This design was run with a modified .lib file in place of the original IHP SG13G2 PDK's. Gate delays, capacitances and power were changed (see the excerpt below), so these are not the results of the original IHP SG13G2. The PDK's .lef, .gds and wire RC files are unchanged.

--- config.mk ---
export PLATFORM = ihp-sg13g2
export DESIGN_NAME = mem_read_burst
export DESIGN_NICKNAME = d
export VERILOG_FILES = /design/src/rtl/mem_read_burst.sv
export SDC_FILE = /design/constraint.sdc
export NUM_CORES = 1
export LEC_CHECK = 0
export ABC_AREA = 0
export BUFFER_PORTS_ARGS = -buffer_cell sg13g2_buf_4
export CAP_MARGIN = 20
export CORE_UTILIZATION = 35
export CTS_CLUSTER_SIZE = 6
export DETAILED_ROUTE_END_ITERATION = 6
export LIB_FILES = /design/modified/sg13g2_stdcell_typ_1p20V_25C.lib
export SYNTH_ARGS = -nofsm -noshare
export SYNTH_HDL_FRONTEND = slang
export SYNTH_SLANG_ARGS = --single-unit
--- constraint.sdc ---
create_clock -name clock -period 3.2 [get_ports clock]
set_input_delay 0.32 -clock clock [delete_from_list [all_inputs] [get_ports clock]]
set_output_delay 0.32 -clock clock [all_outputs]
set_load 0.1 [all_outputs]
--- src/rtl/mem_read_burst.sv ---
// Burst read sequencer: turns one start/len request into single-word go requests
// and buffers the returned words in a small FIFO. Optional watchdog: MEM_READ_BURST_TIMEOUT_EN.
module mem_read_burst #(
  parameter int DATA_W = 8,
  parameter int DEPTH  = 4,
  parameter int LEN_W  = 4
) (
  input  logic              clock,
  input  logic              reset,
  input  logic              start,
  input  logic [LEN_W-1:0]  len,
  output logic              go,
  input  logic              rd,
  input  logic              ds,
  input  logic [DATA_W-1:0] mem_data,
  output logic              out_valid,
  output logic [DATA_W-1:0] out_data,
  input  logic              out_ready,
  output logic              busy,
  output logic              done,
  output logic              err,
  output logic [2:0]        dbg_state
);

  localparam int PTR_W = (DEPTH > 1) ? $clog2(DEPTH) : 1;
  localparam int CNT_W = $clog2(DEPTH + 1);

  typedef enum logic [2:0] {
    IDLE    = 3'd0,
    HOLD    = 3'd1,
    ISSUE   = 3'd2,
    WAIT_DS = 3'd3,
    FIN     = 3'd4
  } state_t;

  state_t            state, state_nxt;
  logic [LEN_W-1:0]  remaining;
  logic              err_q;
  logic              push, pop, wd_expire;
  logic [DATA_W-1:0] mem [DEPTH];
  logic [PTR_W-1:0]  wr_ptr, rd_ptr;
  logic [CNT_W-1:0]  count;

  // Output handshake: a word transfers on any rising edge where out_valid && out_ready;
  // out_valid never depends on out_ready, and out_data holds until that transfer.
  assign out_valid = (count != '0);
  assign out_data  = mem[rd_ptr];
  assign pop       = out_valid && out_ready;

  assign go        = (state == ISSUE);
  assign busy      = (state != IDLE);
  assign done      = (state == FIN);
  assign err       = err_q;
  assign dbg_state = state;

  always_ff @(posedge clock) begin
    if (reset) state <= IDLE;
    else       state <= state_nxt;
  end

  always_comb begin
    state_nxt = state;
    push      = 1'b0;
    case (state)
      IDLE:    if (start) state_nxt = (len != '0) ? HOLD : FIN;
      // Issuing only with a free slot is what keeps the FIFO from overflowing.
      HOLD:    if (count < CNT_W'(DEPTH)) state_nxt = ISSUE;
      ISSUE:   if (rd) state_nxt = WAIT_DS;
      WAIT_DS: begin
        if (ds) begin
          push      = 1'b1;
          state_nxt = (remaining == LEN_W'(1)) ? FIN : HOLD;
        end else if (wd_expire) begin
          state_nxt = FIN;
        end
      end
      FIN:     state_nxt = IDLE;
      default: state_nxt = IDLE;
    endcase
  end

  always_ff @(posedge clock) begin
    if (reset)                          remaining <= '0;
    else if (state == IDLE && start)    remaining <= len;
    else if (push)                      remaining <= remaining - 1'b1;
    else if (wd_expire)                 remaining <= '0;
  end

  // A stray strobe outside WAIT_DS outranks the clear from a simultaneous start.
  always_ff @(posedge clock) begin
    if (reset)                          err_q <= 1'b0;
    else if (ds && state != WAIT_DS)    err_q <= 1'b1;
    else if (wd_expire)                 err_q <= 1'b1;
    else if (state == IDLE && start)    err_q <= 1'b0;
  end

  always_ff @(posedge clock) begin
    if (reset) begin
      wr_ptr <= '0;
      rd_ptr <= '0;
      count  <= '0;
      for (int i = 0; i < DEPTH; i++) mem[i] <= '0;
    end else begin
      if (push) begin
        mem[wr_ptr] <= mem_data;
        wr_ptr      <= wr_ptr + 1'b1;
      end
      if (pop) rd_ptr <= rd_ptr + 1'b1;
      case ({push, pop})
        2'b10:   count <= count + 1'b1;
        2'b01:   count <= count - 1'b1;
        default: count <= count;
      endcase
    end
  end

`ifdef MEM_READ_BURST_TIMEOUT_EN
  logic [4:0] wdog;

  // Held at zero outside WAIT_DS, so every entry starts a fresh count.
  always_ff @(posedge clock) begin
    if (reset || state != WAIT_DS) wdog <= '0;
    else                           wdog <= wdog + 5'd1;
  end

  assign wd_expire = (state == WAIT_DS) && !ds && (wdog == 5'd30);
`else
  assign wd_expire = 1'b0;
`endif

endmodule

--- ihp-sg13g2_excerpts/config.mk ---
# Excerpt of ihp-sg13g2/config.mk
# The design's config.mk overrides what is set with ?=.
export DONT_USE_CELLS += \
sg13g2_lgcp_1 \
sg13g2_sighold \
sg13g2_slgcp_1 \
sg13g2_dfrbp_2
export MIN_ROUTING_LAYER    ?= Metal2
export MAX_ROUTING_LAYER    ?= Metal5
--- ihp-sg13g2_excerpts/tech.lef ---
# Excerpt of ihp-sg13g2/lef/sg13g2_tech.lef
LAYER Metal2
  TYPE ROUTING ;
  DIRECTION VERTICAL ;
  PITCH 0.48 ;
  WIDTH 0.20 ;
END Metal2
LAYER Metal3
  TYPE ROUTING ;
  DIRECTION HORIZONTAL ;
  PITCH 0.42 ;
  WIDTH 0.20 ;
END Metal3
LAYER Metal4
  TYPE ROUTING ;
  DIRECTION VERTICAL ;
  PITCH 0.48 ;
  WIDTH 0.20 ;
END Metal4
LAYER Metal5
  TYPE ROUTING ;
  DIRECTION HORIZONTAL ;
  PITCH 0.42 ;
  WIDTH 0.20 ;
END Metal5
# Excerpt of ihp-sg13g2/lef/sg13g2_stdcell.lef
SITE CoreSite
  CLASS CORE ;
  SIZE 0.48 BY 3.78 ;
END CoreSite
--- ihp-sg13g2_excerpts/setRC.tcl ---
# Excerpt of ihp-sg13g2/setRC.tcl
# kohm/um and pF/um, for estimates until the routed wires are extracted.
set_layer_rc -layer Metal2 -resistance 2.53519E-03 -capacitance 1.69121E-04
set_layer_rc -layer Metal3 -resistance 1.54329E-03 -capacitance 1.82832E-04
set_layer_rc -layer Metal4 -resistance 6.31424E-04 -capacitance 1.66454E-04
set_layer_rc -layer Metal5 -resistance 6.84051E-04 -capacitance 8.57431E-05
set_wire_rc -signal -resistance 2.07259E-03 -capacitance 1.73072E-04
set_wire_rc -clock -resistance 2.48603E-03 -capacitance 1.44812E-04
--- ihp-sg13g2_excerpts/modified/cells.lib ---
/* modified .lib (not the original values) */
/* An excerpt, not the whole library; the values are the modified ones that the flow read. Cells:
   for some kinds of gate, the type with the most instances after synthesis of run 1. Some cells of
   the worst setup path after layout of run 1 are included. Delay tables are given for some arcs of
   that path, cut to the rows and columns near its slews and loads. The other tables are samples,
   cut to their first index points. Other cells, attributes and tables are omitted. */
/* /design/modified/sg13g2_stdcell_typ_1p20V_25C.lib (modified) */
library (sg13g2_stdcell_typ_1p20V_25C) {
  delay_model : table_lookup;
  capacitive_load_unit (1,pf);
  leakage_power_unit : "1pW";
  time_unit : "1ns";
  voltage_unit : "1V";
  nom_voltage : 1.2;
  power_lut_template (POWER_7x7ds1) {
    variable_1 : input_transition_time;
    variable_2 : total_output_net_capacitance;
  }
  lu_table_template (TIMING_DELAY_7x7ds1) {
    variable_1 : input_net_transition;
    variable_2 : total_output_net_capacitance;
  }
  power_lut_template (passive_POWER_7x1ds1) {
    variable_1 : input_transition_time;
  }
  cell (sg13g2_a21oi_1) {
    area : 9.072;
    cell_leakage_power : 104.174;
    pin (Y) {
      direction : "output";
      function : "!((A1*A2)+B1)";
      timing () {
        related_pin : "A1";
        timing_sense : negative_unate;
        timing_type : combinational;
        cell_rise (TIMING_DELAY_7x7ds1) {
          index_1 ("0.174, 0.3294");
          index_2 ("0.001, 0.0234, 0.039");
          values ( \
            "0.124901, 0.343371, 0.475286", \
            "0.150107, 0.412674, 0.553244" \
          );
        }
      }
      internal_power () {
        related_pin : "B1";
        rise_power (POWER_7x7ds1) {
          index_1 ("0.0186, 0.0966");
          index_2 ("0.001, 0.0234, 0.039");
          values ( \
            "0.00224888, 0.00269757, 0.00265618", \
            "0.00218927, 0.00244801, 0.00249617" \
          );
        }
      }
    }
    pin (A1) {
      direction : "input";
      capacitance : 0.00367698;
    }
    pin (A2) {
      direction : "input";
      capacitance : 0.00372038;
    }
    pin (B1) {
      direction : "input";
      capacitance : 0.00351151;
    }
  }
  cell (sg13g2_and3_1) {
    area : 12.7008;
    cell_leakage_power : 112.93;
    pin (X) {
      direction : "output";
      function : "(A*B*C)";
      timing () {
        related_pin : "A";
        timing_sense : positive_unate;
        timing_type : combinational;
        cell_rise (TIMING_DELAY_7x7ds1) {
          index_1 ("0.0186, 0.0966, 0.174");
          index_2 ("0.001, 0.0234");
          values ( \
            "0.124063, 0.228401", \
            "0.167946, 0.272989", \
            "0.199892, 0.307053" \
          );
        }
      }
    }
    pin (A) {
      direction : "input";
      capacitance : 0.00238358;
    }
    pin (B) {
      direction : "input";
      capacitance : 0.00236355;
    }
    pin (C) {
      direction : "input";
      capacitance : 0.00237113;
    }
  }
  cell (sg13g2_buf_1) {
    area : 7.2576;
    cell_leakage_power : 78.3251;
    pin (X) {
      direction : "output";
      function : "A";
      timing () {
        related_pin : "A";
        timing_sense : positive_unate;
        timing_type : combinational;
        cell_fall (TIMING_DELAY_7x7ds1) {
          index_1 ("0.0186, 0.0966, 0.174");
          index_2 ("0.001, 0.0234, 0.039, 0.0648");
          values ( \
            "0.0995998, 0.203914, 0.269843, 0.378318", \
            "0.16156, 0.268637, 0.334691, 0.443252", \
            "0.199246, 0.308947, 0.375207, 0.484057" \
          );
        }
      }
    }
    pin (A) {
      direction : "input";
      capacitance : 0.00201442;
    }
  }
  cell (sg13g2_dfrbpq_1) {
    area : 48.9888;
    cell_leakage_power : 617.724;
    pin (Q) {
      direction : "output";
      function : "IQ";
      timing () {
        related_pin : "CLK";
        timing_sense : non_unate;
        timing_type : rising_edge;
        cell_fall (TIMING_DELAY_7x7ds1) {
          index_1 ("0.0966, 0.174");
          index_2 ("0.0234, 0.039, 0.0648");
          values ( \
            "0.266601, 0.304131, 0.365797", \
            "0.293876, 0.331365, 0.393011" \
          );
        }
      }
    }
    pin (CLK) {
      direction : "input";
      capacitance : 0.00326822;
      internal_power () {
        rise_power (passive_POWER_7x1ds1) {
          index_1 ("0.0186, 0.0966");
          values ( \
            "0.0133666, 0.0128992" \
          );
        }
      }
    }
    pin (D) {
      direction : "input";
      capacitance : 0.00167515;
    }
    pin (RESET_B) {
      direction : "input";
      capacitance : 0.00600226;
    }
    ff (IQ,IQN) {
      clear : "RESET_B'";
      clocked_on : "CLK";
      next_state : "D";
    }
  }
  cell (sg13g2_inv_1) {
    area : 5.4432;
    cell_leakage_power : 55.4428;
    pin (Y) {
      direction : "output";
      function : "!(A)";
      timing () {
        related_pin : "A";
        timing_sense : negative_unate;
        timing_type : combinational;
        cell_rise (TIMING_DELAY_7x7ds1) {
          index_1 ("0.0186, 0.0966, 0.174");
          index_2 ("0.001, 0.0234, 0.039");
          values ( \
            "0.0283793, 0.117158, 0.176829", \
            "0.0549701, 0.175783, 0.237832", \
            "0.0682538, 0.222221, 0.291507" \
          );
        }
      }
    }
    pin (A) {
      direction : "input";
      capacitance : 0.00255203;
    }
  }
  cell (sg13g2_mux4_1) {
    area : 38.1024;
    cell_leakage_power : 390.579;
    pin (X) {
      direction : "output";
      function : "(A0*(!S0*!S1))+(A1*(S0*!S1))+(A2*(!S0*S1))+(A3*(S0*S1))";
      timing () {
        related_pin : "A0";
        timing_sense : positive_unate;
        timing_type : combinational;
        cell_rise (TIMING_DELAY_7x7ds1) {
          index_1 ("0.0186, 0.0966, 0.174");
          index_2 ("0.001, 0.0234");
          values ( \
            "0.188365, 0.29753", \
            "0.233511, 0.34286", \
            "0.271264, 0.381912" \
          );
        }
      }
    }
    pin (A0) {
      direction : "input";
      capacitance : 0.0035893;
    }
    pin (A1) {
      direction : "input";
      capacitance : 0.00356006;
    }
    pin (A2) {
      direction : "input";
      capacitance : 0.00358755;
    }
    pin (A3) {
      direction : "input";
      capacitance : 0.00366722;
    }
    pin (S0) {
      direction : "input";
      capacitance : 0.0106409;
    }
    pin (S1) {
      direction : "input";
      capacitance : 0.00647328;
    }
  }
  cell (sg13g2_nand2_1) {
    area : 7.2576;
    cell_leakage_power : 60.9342;
    pin (Y) {
      direction : "output";
      function : "!(A*B)";
      timing () {
        related_pin : "B";
        timing_sense : negative_unate;
        timing_type : combinational;
        cell_fall (TIMING_DELAY_7x7ds1) {
          index_1 ("0.6408, 1.263");
          index_2 ("0.001, 0.0234");
          values ( \
            "0.198432, 0.556401", \
            "0.257356, 0.75675" \
          );
        }
      }
      internal_power () {
        related_pin : "B";
        rise_power (POWER_7x7ds1) {
          index_1 ("0.0186, 0.0966, 0.174");
          index_2 ("0.001, 0.0234, 0.039");
          values ( \
            "0.00312658, 0.00336306, 0.0033235", \
            "0.00288207, 0.00314487, 0.0031532", \
            "0.00306854, 0.00304603, 0.00310551" \
          );
        }
      }
    }
    pin (A) {
      direction : "input";
      capacitance : 0.00337654;
    }
    pin (B) {
      direction : "input";
      capacitance : 0.0034844;
    }
  }
  cell (sg13g2_nand2b_2) {
    area : 14.5152;
    pin (Y) {
      direction : "output";
      function : "!(!A_N*B)";
      timing () {
        related_pin : "A_N";
        timing_sense : positive_unate;
        timing_type : combinational;
        cell_fall (TIMING_DELAY_7x7ds1) {
          index_1 ("0.0966, 0.174");
          index_2 ("0.001, 0.0468");
          values ( \
            "0.208058, 0.385273", \
            "0.252516, 0.431912" \
          );
        }
      }
    }
    pin (A_N) {
      direction : "input";
      capacitance : 0.00257363;
    }
    pin (B) {
      direction : "input";
      capacitance : 0.00657032;
    }
  }
  cell (sg13g2_nor2_1) {
    area : 7.2576;
    cell_leakage_power : 80.4358;
    pin (Y) {
      direction : "output";
      function : "!(A+B)";
    }
    pin (A) {
      direction : "input";
      capacitance : 0.0031319;
    }
    pin (B) {
      direction : "input";
      capacitance : 0.00300663;
    }
  }
  cell (sg13g2_nor4_2) {
    area : 21.7728;
    pin (Y) {
      direction : "output";
      function : "!(A+B+C+D)";
      timing () {
        related_pin : "C";
        timing_sense : negative_unate;
        timing_type : combinational;
        cell_rise (TIMING_DELAY_7x7ds1) {
          index_1 ("0.174, 0.3294");
          index_2 ("0.0468, 0.078");
          values ( \
            "0.667067, 0.96345", \
            "0.74581, 1.04497" \
          );
        }
      }
    }
    pin (A) {
      direction : "input";
      capacitance : 0.00593165;
    }
    pin (B) {
      direction : "input";
      capacitance : 0.00588867;
    }
    pin (C) {
      direction : "input";
      capacitance : 0.00584222;
    }
    pin (D) {
      direction : "input";
      capacitance : 0.00569999;
    }
  }
  cell (sg13g2_o21ai_1) {
    area : 9.072;
    cell_leakage_power : 93.7136;
    pin (Y) {
      direction : "output";
      function : "!((A1+A2)*B1)";
      timing () {
        related_pin : "A1";
        timing_sense : negative_unate;
        timing_type : combinational;
        cell_rise (TIMING_DELAY_7x7ds1) {
          index_1 ("0.0186, 0.0966");
          index_2 ("0.001, 0.0234");
          values ( \
            "0.113631, 0.380166", \
            "0.162092, 0.435254" \
          );
        }
      }
    }
    pin (A1) {
      direction : "input";
      capacitance : 0.00354013;
    }
    pin (A2) {
      direction : "input";
      capacitance : 0.00350763;
    }
    pin (B1) {
      direction : "input";
      capacitance : 0.00337011;
    }
  }
  cell (sg13g2_or4_1) {
    area : 14.5152;
    cell_leakage_power : 95.5639;
    pin (X) {
      direction : "output";
      function : "(A+B+C+D)";
      timing () {
        related_pin : "A";
        timing_sense : positive_unate;
        timing_type : combinational;
        cell_rise (TIMING_DELAY_7x7ds1) {
          index_1 ("0.0186, 0.0966");
          index_2 ("0.001, 0.0234, 0.039");
          values ( \
            "0.0763315, 0.155026, 0.204955", \
            "0.125012, 0.203533, 0.253479" \
          );
        }
      }
    }
    pin (A) {
      direction : "input";
      capacitance : 0.00328657;
    }
    pin (B) {
      direction : "input";
      capacitance : 0.00317138;
    }
    pin (C) {
      direction : "input";
      capacitance : 0.00312978;
    }
    pin (D) {
      direction : "input";
      capacitance : 0.00302551;
    }
  }
  cell (sg13g2_tiehi) {
    area : 7.2576;
    cell_leakage_power : 57.4854;
    pin (L_HI) {
      direction : "output";
      function : "1";
    }
  }
  cell (sg13g2_xnor2_1) {
    area : 14.5152;
    cell_leakage_power : 227.877;
    pin (Y) {
      direction : "output";
      function : "!(A^B)";
      timing () {
        related_pin : "A";
        timing_sense : non_unate;
        timing_type : combinational;
        cell_rise (TIMING_DELAY_7x7ds1) {
          index_1 ("0.0186, 0.0966, 0.174");
          index_2 ("0.001, 0.0234, 0.039");
          values ( \
            "0.0571159, 0.195736, 0.290164", \
            "0.0860347, 0.229512, 0.324323", \
            "0.104, 0.258685, 0.354315" \
          );
        }
      }
    }
    pin (A) {
      direction : "input";
      capacitance : 0.00601532;
    }
    pin (B) {
      direction : "input";
      capacitance : 0.00544449;
    }
  }
}
# results with the modified .lib
* Word level (Yosys, flattened, before mapping) *
Memory sizes are Yosys's and may differ from the RTL's. A register that Yosys moved wholly into a read port is not among the register bits.
Cells that the tools add are included.
Widths: inputs -> output; s select.

storage, ports and cells
  register bits after elaboration = 15
  memory bits (writable) = 32
  input bits = 18
  output and inout bits = 16
  word-level logic and storage cells = 61
  memories = 1

memory list
  name  depth  width  read ports  clocked after memory_dff  write ports  line  source
  mem   4      8      1           1                         4            40    logic [DATA_W-1:0] mem [DEPTH];

operators by class
  add/subtract/negate cells = 5
  $lt $le $gt $ge = 1
  equal/unequal tests = 12
  mux-type cells = 24
  reductions and logical operators = 12

operator list
  cell                 number
  $mux 3               6
  $pmux 3 s4           1
  $mux 1               10
  $mux 4               2
  $mux 8               1
  $reduce_or 8->1      1
  $eq 3x2->1 const B   2
  $mux 2               3
  $ne 2x2->1 const B   3
  $pmux 3 s2           1
  $reduce_bool 2->1    3
  $reduce_bool 3->1    2
  $add 2x1->2 const B  2
  $eq 4x1->1 const B   1
  $reduce_and 4->1     1
  $reduce_bool 4->1    1
  $sub 4x1->4 const B  1
  $add 3x1->3 const B  1
  $eq 3x1->1 const B   1
  $eq 3x3->1 const B   1
  $logic_and 1x1->1    3
  $logic_not 3->1      1
  $lt 3x3->1 const B   1
  $ne 3x2->1 const B   1
  other kinds (4)      4

* Longest topological paths before layout *
Gate-level depths: netlist of run 1.

  depth after elaboration = 7
  gate-level depth with buffers = 7
  mapped depth without buffers = 4

* Least setup slack after synthesis of run 1 *
OpenSTA, ideal clock, no wires.

  kind = register -> output
  from = register state[1] (netlist: dbg_state[1])
  to = output port go
  arrival = 2.269 ns
  data required time = 2.880 ns
  path slack = 0.611 ns
  cell stages (with the launch flop) = 5
  buffers on the path = 2
  path through = dfrbpq_1 buf_16 nand2b_2 buf_8 nor2_1

between the ends
  word-level cells in the longest chain between the ends = 1

RTL lines
  what                    line  source
  start, declared         36    state_t state, state_nxt;
  start signal, assigned  58    else state <= state_nxt;
  $eq 3x2->1              50    assign go = (state == ISSUE);
  end, declared           12    output logic go,

No other way between the ends.

* Cells and area after synthesis of run 1, for the excerpt's cell types *
cells by type
  library cell                   number  area (um^2)
  nand2_1                        68      493.5
  dfrbpq_1                       49      2400.5
  a21oi_1                        43      390.1
  nor2_1                         12      87.1
  o21ai_1                        11      99.8
  buf_1                          11      79.8
  inv_1                          10      54.4
  mux4_1                         8       304.8
  nor4_2                         4       87.1
  xnor2_1                        3       43.5
  and3_1                         2       25.4
  nand2b_2                       1       14.5
  or4_1                          1       14.5
  tiehi                          1       7.3
  types not in the excerpt (22)  46      589.6
  total                          270     4692.0

* Slew, load and delay along the final worst setup path of run 1 *
With extracted wires. A load is pins plus wire; the timer also models wire resistance, so a delay can differ from the table's value at that load.

start of the path
  kind = register -> register
  launch clock arrival = 0.4836 ns

arc by arc
  library cell  timing arc  transitions   input wire delay (ns)  input slew (ns)  fanout  load (pF)  cell delay (ns)
  dfrbpq_1      CLK -> Q    rise -> fall  0.0000                 0.1069           6       0.0280     0.2812
  nand2b_2      A_N -> Y    fall -> fall  0.0002                 0.0990           6       0.0225     0.2924
  buf_1         A -> X      fall -> fall  0.0002                 0.1417           4       0.0288     0.3145
  nor4_2        C -> Y      fall -> rise  0.0005                 0.1809           8       0.0536     0.7350
  nand2_1       B -> Y      rise -> fall  0.0010                 0.7939           1       0.0066     0.3115
  a21oi_1       A1 -> Y     fall -> rise  0.0001                 0.2287           1       0.0054     0.1796

at the end point
  arrival = 2.5999 ns
  data required time = 3.5246 ns
  path slack = 0.9247 ns

# results with the modified .lib
==> results of run 1 <==
metrics by stage:
step                utilization [%]  total power (uW)  setup slack [ps]
floorplan                         -              1170               611
detailed placement             41.5              1200               768
global route                   43.3              1560               664
global placement               41.5              1200               829
finish                         43.3              1520               925
CTS                            43.3              1530               899
metal layers:
| layer | track usage [%] | wire length, um |
|---|---|---|
| Metal5 | 0 | 15 |
| Metal3 | 8.00 | 3510 |
| Metal4 | 0 | 95 |
| Metal2 | 13.3 | 4560 |
power breakdown:
| part | internal, uW | switching, uW | total, uW |
|---|---|---|---|
| Clock | 197 | 147 | 344 |
| Sequential | 1000 | 9.80 | 1010 |
| Combinational | 59.9 | 96.5 | 157 |
| Total | 1260 | 254 | 1520 |
cells by family (layout without fill, tap and decap cells):
group	after synthesis	after routing
other	1	49
AND/OR/NAND/NOR	116	116
XOR/XNOR	5	5
multiplexers	10	10
flip-flops	49	49
buffers and inverters	28	77
AO/OA/AOI/OAI	61	61
cell usage in the layout (no fill, tap or decap), types with 3 or more instances in the layout:
master,instances
mux4_1,8
nor4_1,3
nand3b_1,3
nor3_1,3
nor2_1,12
nor2b_1,3
buf_1,18
nand3_1,3
o21ai_1,11
tiehi,49
nand4_1,5
inv_1,10
xnor2_1,3
a21oi_1,43
nor4_2,4
a21o_1,3
buf_4,49
nand2_1,68
dfrbpq_1,49
state kept, by name (all words and copies together), names as in the netlist, named ones only:
register / flops
dbg_state: 3
rd_ptr: 2
mem: 32
remaining: 4
err: 1
count: 3
wr_ptr: 2
critical path, delay by kind of cell (launching register included):
family                 cells  cell delay, ps
flip-flops                 1             280
AO/OA/AOI/OAI              1             180
buffers and inverters      1             310
AND/OR/NAND/NOR            3            1340
path summary, 6_finish.rpt:
check,from,endpoint,cells after the start,slack (ps)
setup / recovery,dbg_state[2],mem[3][1],5,920
hold / removal,reset,err,2,80
setup reg to reg,dbg_state[2],mem[3][1],5,920
hold reg to reg,mem[2][1],mem[2][1],2,410
area by class of cell:
type | count | area share (%)
timing repair buffer | 51 | 10.8
clock buffer | 16 | 4.10
multi-input combinational | 192 | 35.5
inverter | 10 | 0.962
tie | 49 | 6.28
sequential | 49 | 42.4
==> Flow_metrics.wiki, run 1 <==
{| class="wikitable"
! Metric !! Value
|-
| Status || completed
|-
| Number of DRC markers after the initial detailed-route iteration || 86
|-
| Leading post-synthesis cells by cell area || dfrbpq_1, nand2_1, a21oi_1
|-
| Clock transition time at the flip-flop clock pins of the worst setup and hold paths || ~110 ps
|-
| Endpoint required time on the critical path || about 3500 ps
|-
| Static leakage || between 0.4 and 0.5 uW
|-
| Port Buf Inserts || 33
|-
| Most common cell in the netlist || nand2_1
|-
| HPWL after DPL || between 6000 and 7000 um
|-
| Initial core utilization || between 30% and 40%
|-
| Share of final-layout standard cells stronger than drive strength 1 || between 10% and 20%
|-
| Gate count after technology mapping || between 200 and 300
|-
| All-Layer GR Usage || 5.18%
|-
| Number of endpoints failing setup at the final stage || 0
|-
| Hold crit path type || in2reg
|-
| Number of optimization iterations in the first detailed-route pass || 4
|-
| Source-to-sink clock delay at the later pin of the worst-skew pair || roughly 480 ps
|-
| Htree depth || 3
|-
| Die X || 151 um
|-
| Total Wirelength || around 8200 um
|-
| Register area || 0.00240 sq mm
|-
| Relative max-transition margin || 67.3%
|-
| Largest stage delay on the critical path || between 700 and 800 ps
|-
| Number of antenna violations at the first check in global routing || 0
|-
| P&R area growth vs syn || 20.6%
|-
| Layout Cell Area excl Fill || between 0.005 and 0.006 sq mm
|-
| RSZ-0062 raised after global routing || false
|-
| Arr. time, crit path || about 2600 ps
|-
| Number of endpoints with negative hold slack in the final report || 0
|-
| Endpoint class of the critical path || register
|-
| Fillers || just under 800
|-
| Worst setup SP type || register
|-
| First-pass GRT wire length || about 13000 um
|-
| Floorplan die area || about 0.023 sq mm
|-
| TritonCTS clock tree || built
|-
| Avg Inst Size Synth || roughly 17 sq um
|-
| Synthesized-area fraction occupied by xor and xnor cells || under 10%
|-
| # diodes || 0
|-
| Peak ir drop on the vdd network || 3.87 mV
|-
| Number of well-tap cells placed || 0
|-
| DRC violations left || 0
|-
| Critical setup path kind || reg2reg
|-
| Area of the core || between 0.01 and 0.015 sq mm
|-
| Number of standard-cell rows in the floorplan || 30
|-
| F_max || around 440 MHz
|-
| Cell Chain, Critical Path || nand2b_2, buf_1, nor4_2, nand2_1, a21oi_1
|-
| Most instantiated cells after synthesis || nand2_1, dfrbpq_1, a21oi_1
|-
| Total negative setup slack || 0 ps
|-
| Main combinational cell family by area after synthesis || simple AND/OR/NAND/NOR gates
|-
| Number of flip-flops and latches in the synthesized netlist || between 40 and 50
|-
| WL/cell || between 20 and 25 um
|-
| Number of warnings printed during yosys synthesis || 1
|-
| DRT antenna net count || 0
|-
| Finished Layout Cells || 367
|-
| WHS || approximately 81 ps
|-
| Most used DFF post-synth || dfrbpq_1
|-
| Total Nets Final || 380
|-
| Total CTS buffers || 9
|-
| Setup bufs post-CTS || 0
|-
| Highest-delay cell along the critical path || nor4_2
|-
| Slew at the pin with the worst max-slew slack || 819 ps
|-
| MaxCap Viol Count || 0
|-
| Top-area cell type share of the netlist area || 51.2%
|-
| Crit path time final || 2280 ps
|-
| Final Max Tran Viols || 0
|-
| Area share of and/or/nand/nor cells after synthesis || 21.6%
|-
| Post-CTS resize count || 0
|-
| Y dimension of the die || about 150 um
|-
| Num Clock Sinks || 49
|-
| CTS Hold Bufs || 0
|-
| Power per unit of standard cell area || roughly 270 mW/mm^2
|-
| Number of max-fanout violations in the final report || 0
|-
| Largest area contributor in the synthesized netlist || dfrbpq_1
|-
| Bufs on Longest Clock Path || 2
|-
| Placed Instances || roughly 350
|-
| Root buffer cell || buf_4
|-
| Routability congestion estimate || between 0.4 and 0.5
|-
| Via count of the first global-routing pass || between 2000 and 2500
|-
| Final worst clock skew || ~12 ps
|-
| Share of the cycle needed by the critical path after routing || 71.1%
|-
| Sequential area share after synthesis || about half
|-
| Pin count of the biggest net entering global routing || 9
|-
| Post-synthesis compound-gate area fraction || between 10% and 20%
|-
| Footprint of the multi-input gates || about 0.0020 sq mm
|-
| Total number of vias || about 2100
|-
| Area post-placement || ~0.0054 sq mm
|-
| Via density || around 5.6
|-
| Post-synthesis mux area share || ~7.3%
|-
| Mapped Area || roughly 0.0047 sq mm
|-
| Remaining global-route overflow || 0
|-
| CP max FO || 8
|-
| I/O Pins || 34
|-
| Post-synth cell types || 36
|}
(Power assumes the default switching activity.)
==> run 2: changes to the inputs <==
Clock period 3.2 ns to 2.3 ns, I/O delays scaled along.
# results with the modified .lib
==> run 2 against run 1 <==
Combinational power is 43% higher. Clock power is 40% higher. Global-route usage is 0.12 points higher. Critical path type is now reg2out. Register-to-register slack worse by 670 ps. Count of clock-buffer cells in the layout stayed put. Sequential power is 40% higher. Via count is 1.6% higher. Core utilization is 0.62 points higher. Critical endpoint is now out_data[5]. Total power is 40% higher.
==> Flow_metrics.wiki, run 2 (synthesized netlist as in run 1, its figures left out) <==
{| class="wikitable"
! Metric !! Value
|-
| Status || completed
|-
| Number of max-fanout violations in the final report || 0
|-
| Clock transition time at the flip-flop clock pins of the worst setup and hold paths || 100 ps
|-
| Cell Chain, Critical Path || mux4_1, buf_4
|-
| Top library cells by usage in the layout, fill and taps aside || nand2_1, dfrbpq_1, tiehi, buf_4, a21oi_1
|-
| HPWL after DPL || between 6000 and 7000 um
|-
| Worst min-delay path startpoint || mem_data[2]
|-
| End point of the critical path || out_data[5]
|-
| Hold crit path type || in2reg
|-
| Most frequent standard cell in the layout excluding fill and tap cells || nand2_1
|-
| Slew at the pin with the worst max-slew slack || about 570 ps
|-
| RSZ-0062 raised after global routing || false
|-
| Htree depth || 3
|-
| F_max || between 400 and 500 MHz
|-
| Placed Instances || 355
|-
| Relative max-transition margin || 77.3%
|-
| R2r startpoint || dbg_state[2]
|-
| Arr. time, crit path || about 1900 ps
|-
| Total number of cells along the worst setup path || 2
|-
| Number of standard-cell rows in the floorplan || 30
|-
| Remaining global-route overflow || 0
|-
| First-pass GRT wire length || 13400 um
|-
| MaxCap Viol Count || 0
|-
| Flip-flop count of the largest register after layout || 32
|-
| Num Clock Sinks || 49
|-
| Endpoint class of the critical path || primary output
|-
| Largest stage delay on the critical path || around 600 ps
|-
| Number of cells on the worst reg-to-reg path || 6
|-
| Initial core utilization || 35.9%
|-
| Share of final-layout standard cells stronger than drive strength 1 || between 10% and 20%
|-
| Number of endpoints failing setup at the final stage || 0
|-
| Floorplan die area || 0.0227 sq mm
|-
| # diodes || 0
|-
| Via count of the first global-routing pass || 2113
|-
| Final Max Tran Viols || 0
|-
| TritonCTS clock tree || built
|-
| WHS || approximately 60 ps
|-
| Total CTS buffers || 9
|-
| Critical setup path kind || reg2out
|-
| Number of endpoints with negative hold slack in the final report || 0
|-
| End of the worst register-to-register path || mem[2][1]
|-
| CP max FO || 8
|-
| DRT antenna net count || 0
|-
| Source-to-sink clock delay at the later pin of the worst-skew pair || roughly 490 ps
|-
| All-Layer GR Usage || 5.30%
|-
| Total Wirelength || approximately 8400 um
|-
| Crit path time final || roughly 2100 ps
|-
| Critical path buffers and inverters || 1
|-
| Number of optimization iterations in the first detailed-route pass || 4
|-
| Worst setup SP type || register
|-
| Final worst clock skew || 12.8 ps
|-
| Post-route total power || 2120 uW
|-
| Port Buf Inserts || 33
|-
| Area of the core || about 0.013 sq mm
|-
| Number of well-tap cells placed || 0
|-
| Core utilization of the finished layout || 43.9%
|-
| Total negative setup slack || 0 ps
|-
| Number of antenna violations at the first check in global routing || 0
|-
| Root buffer cell || buf_4
|-
| Kind of cell with the highest combined delay on the critical path || flip-flops
|-
| P&R area growth vs syn || 22.4%
|-
| Routability congestion estimate || approximately 0.45
|-
| Pin count of the biggest net entering global routing || 9
|-
| Total number of vias || ~2100
|-
| Number of DRC markers after the initial detailed-route iteration || a little under 100
|-
| Y dimension of the die || approximately 150 um
|-
| Hold Path Cell Cnt || 3
|-
| Die X || ~150 um
|-
| Highest-delay cell along the critical path || dfrbpq_1
|-
| Total Nets Final || between 300 and 400
|-
| Finished Layout Cells || 375
|-
| Share of the cycle needed by the critical path after routing || about 90%
|-
| DRC violations left || 0
|-
| I/O Pins || 34
|-
| Power per unit of standard cell area || between 300 and 400 mW/mm^2
|-
| WL/cell || 22.4 um
|-
| Biggest registers after layout || mem: 32 flops, remaining: 4 flops
|-
| Bufs on Longest Clock Path || 2
|-
| Peak ir drop on the vdd network || roughly 14 mV
|-
| Largest register by flop count || mem
|-
| Reg-to-reg slack, setup || around 250 ps
|-
| Via density || approximately 5.6
|-
| Endpoint required time on the critical path || ~2100 ps
|-
| Static leakage || around 0.47 uW
|}
==> run 2: layer usage <==
layer   vias to the layer above  wire [um]  track usage [%]
Metal2                      925       4670             14.3
Metal1                     1134          -                -
Metal3                       42       3450             7.68
Metal4                        0        299                0
Metal5                        -          0                0
==> run 2: how the worst min path moves through the flow <==
stage               slack, ps         to
floorplan                 360   register
global placement          380   register
detailed placement        390   register
CTS                        40  mem[2][0]
global route                7  mem[1][1]
finish                     60  mem[2][2]
==> run 2: tightest hold or removal path, stage by stage <==
cell and delay [ps]:
buf_4 120, nand2_1 70, a21oi_1 90
==> run 2: final cells by class <==
class | instances | area (sq um)
fill | 802 | 7320
inverter | 10 | 54.4
sequential | 49 | 2400
clock buffer | 16 | 232
multi-input combinational | 192 | 2020
tie | 49 | 356
timing repair buffer | 59 | 680
==> run 2: repair_timing <==
item,in CTS,in global routing
setup buffers,0,3
hold endpoints to repair,2,0
endpoints found under the setup margin,0,2
hold buffers,1,0
resized for setup,0,2
==> run 2: where the power goes <==
part	total, uW	internal [uW]	switching, uW
combinational	225	88.3	137
clock	482	274	208
sequential	1410	1400	14.1
==> run 2: through the flow <==
step	instance area, sq um	setup WS [ps]
after global routing	5740	11.7
after floorplan	5040	102
after CTS	5710	51.6
after detailed placement	5460	360
final	5740	169
after global placement	5460	426
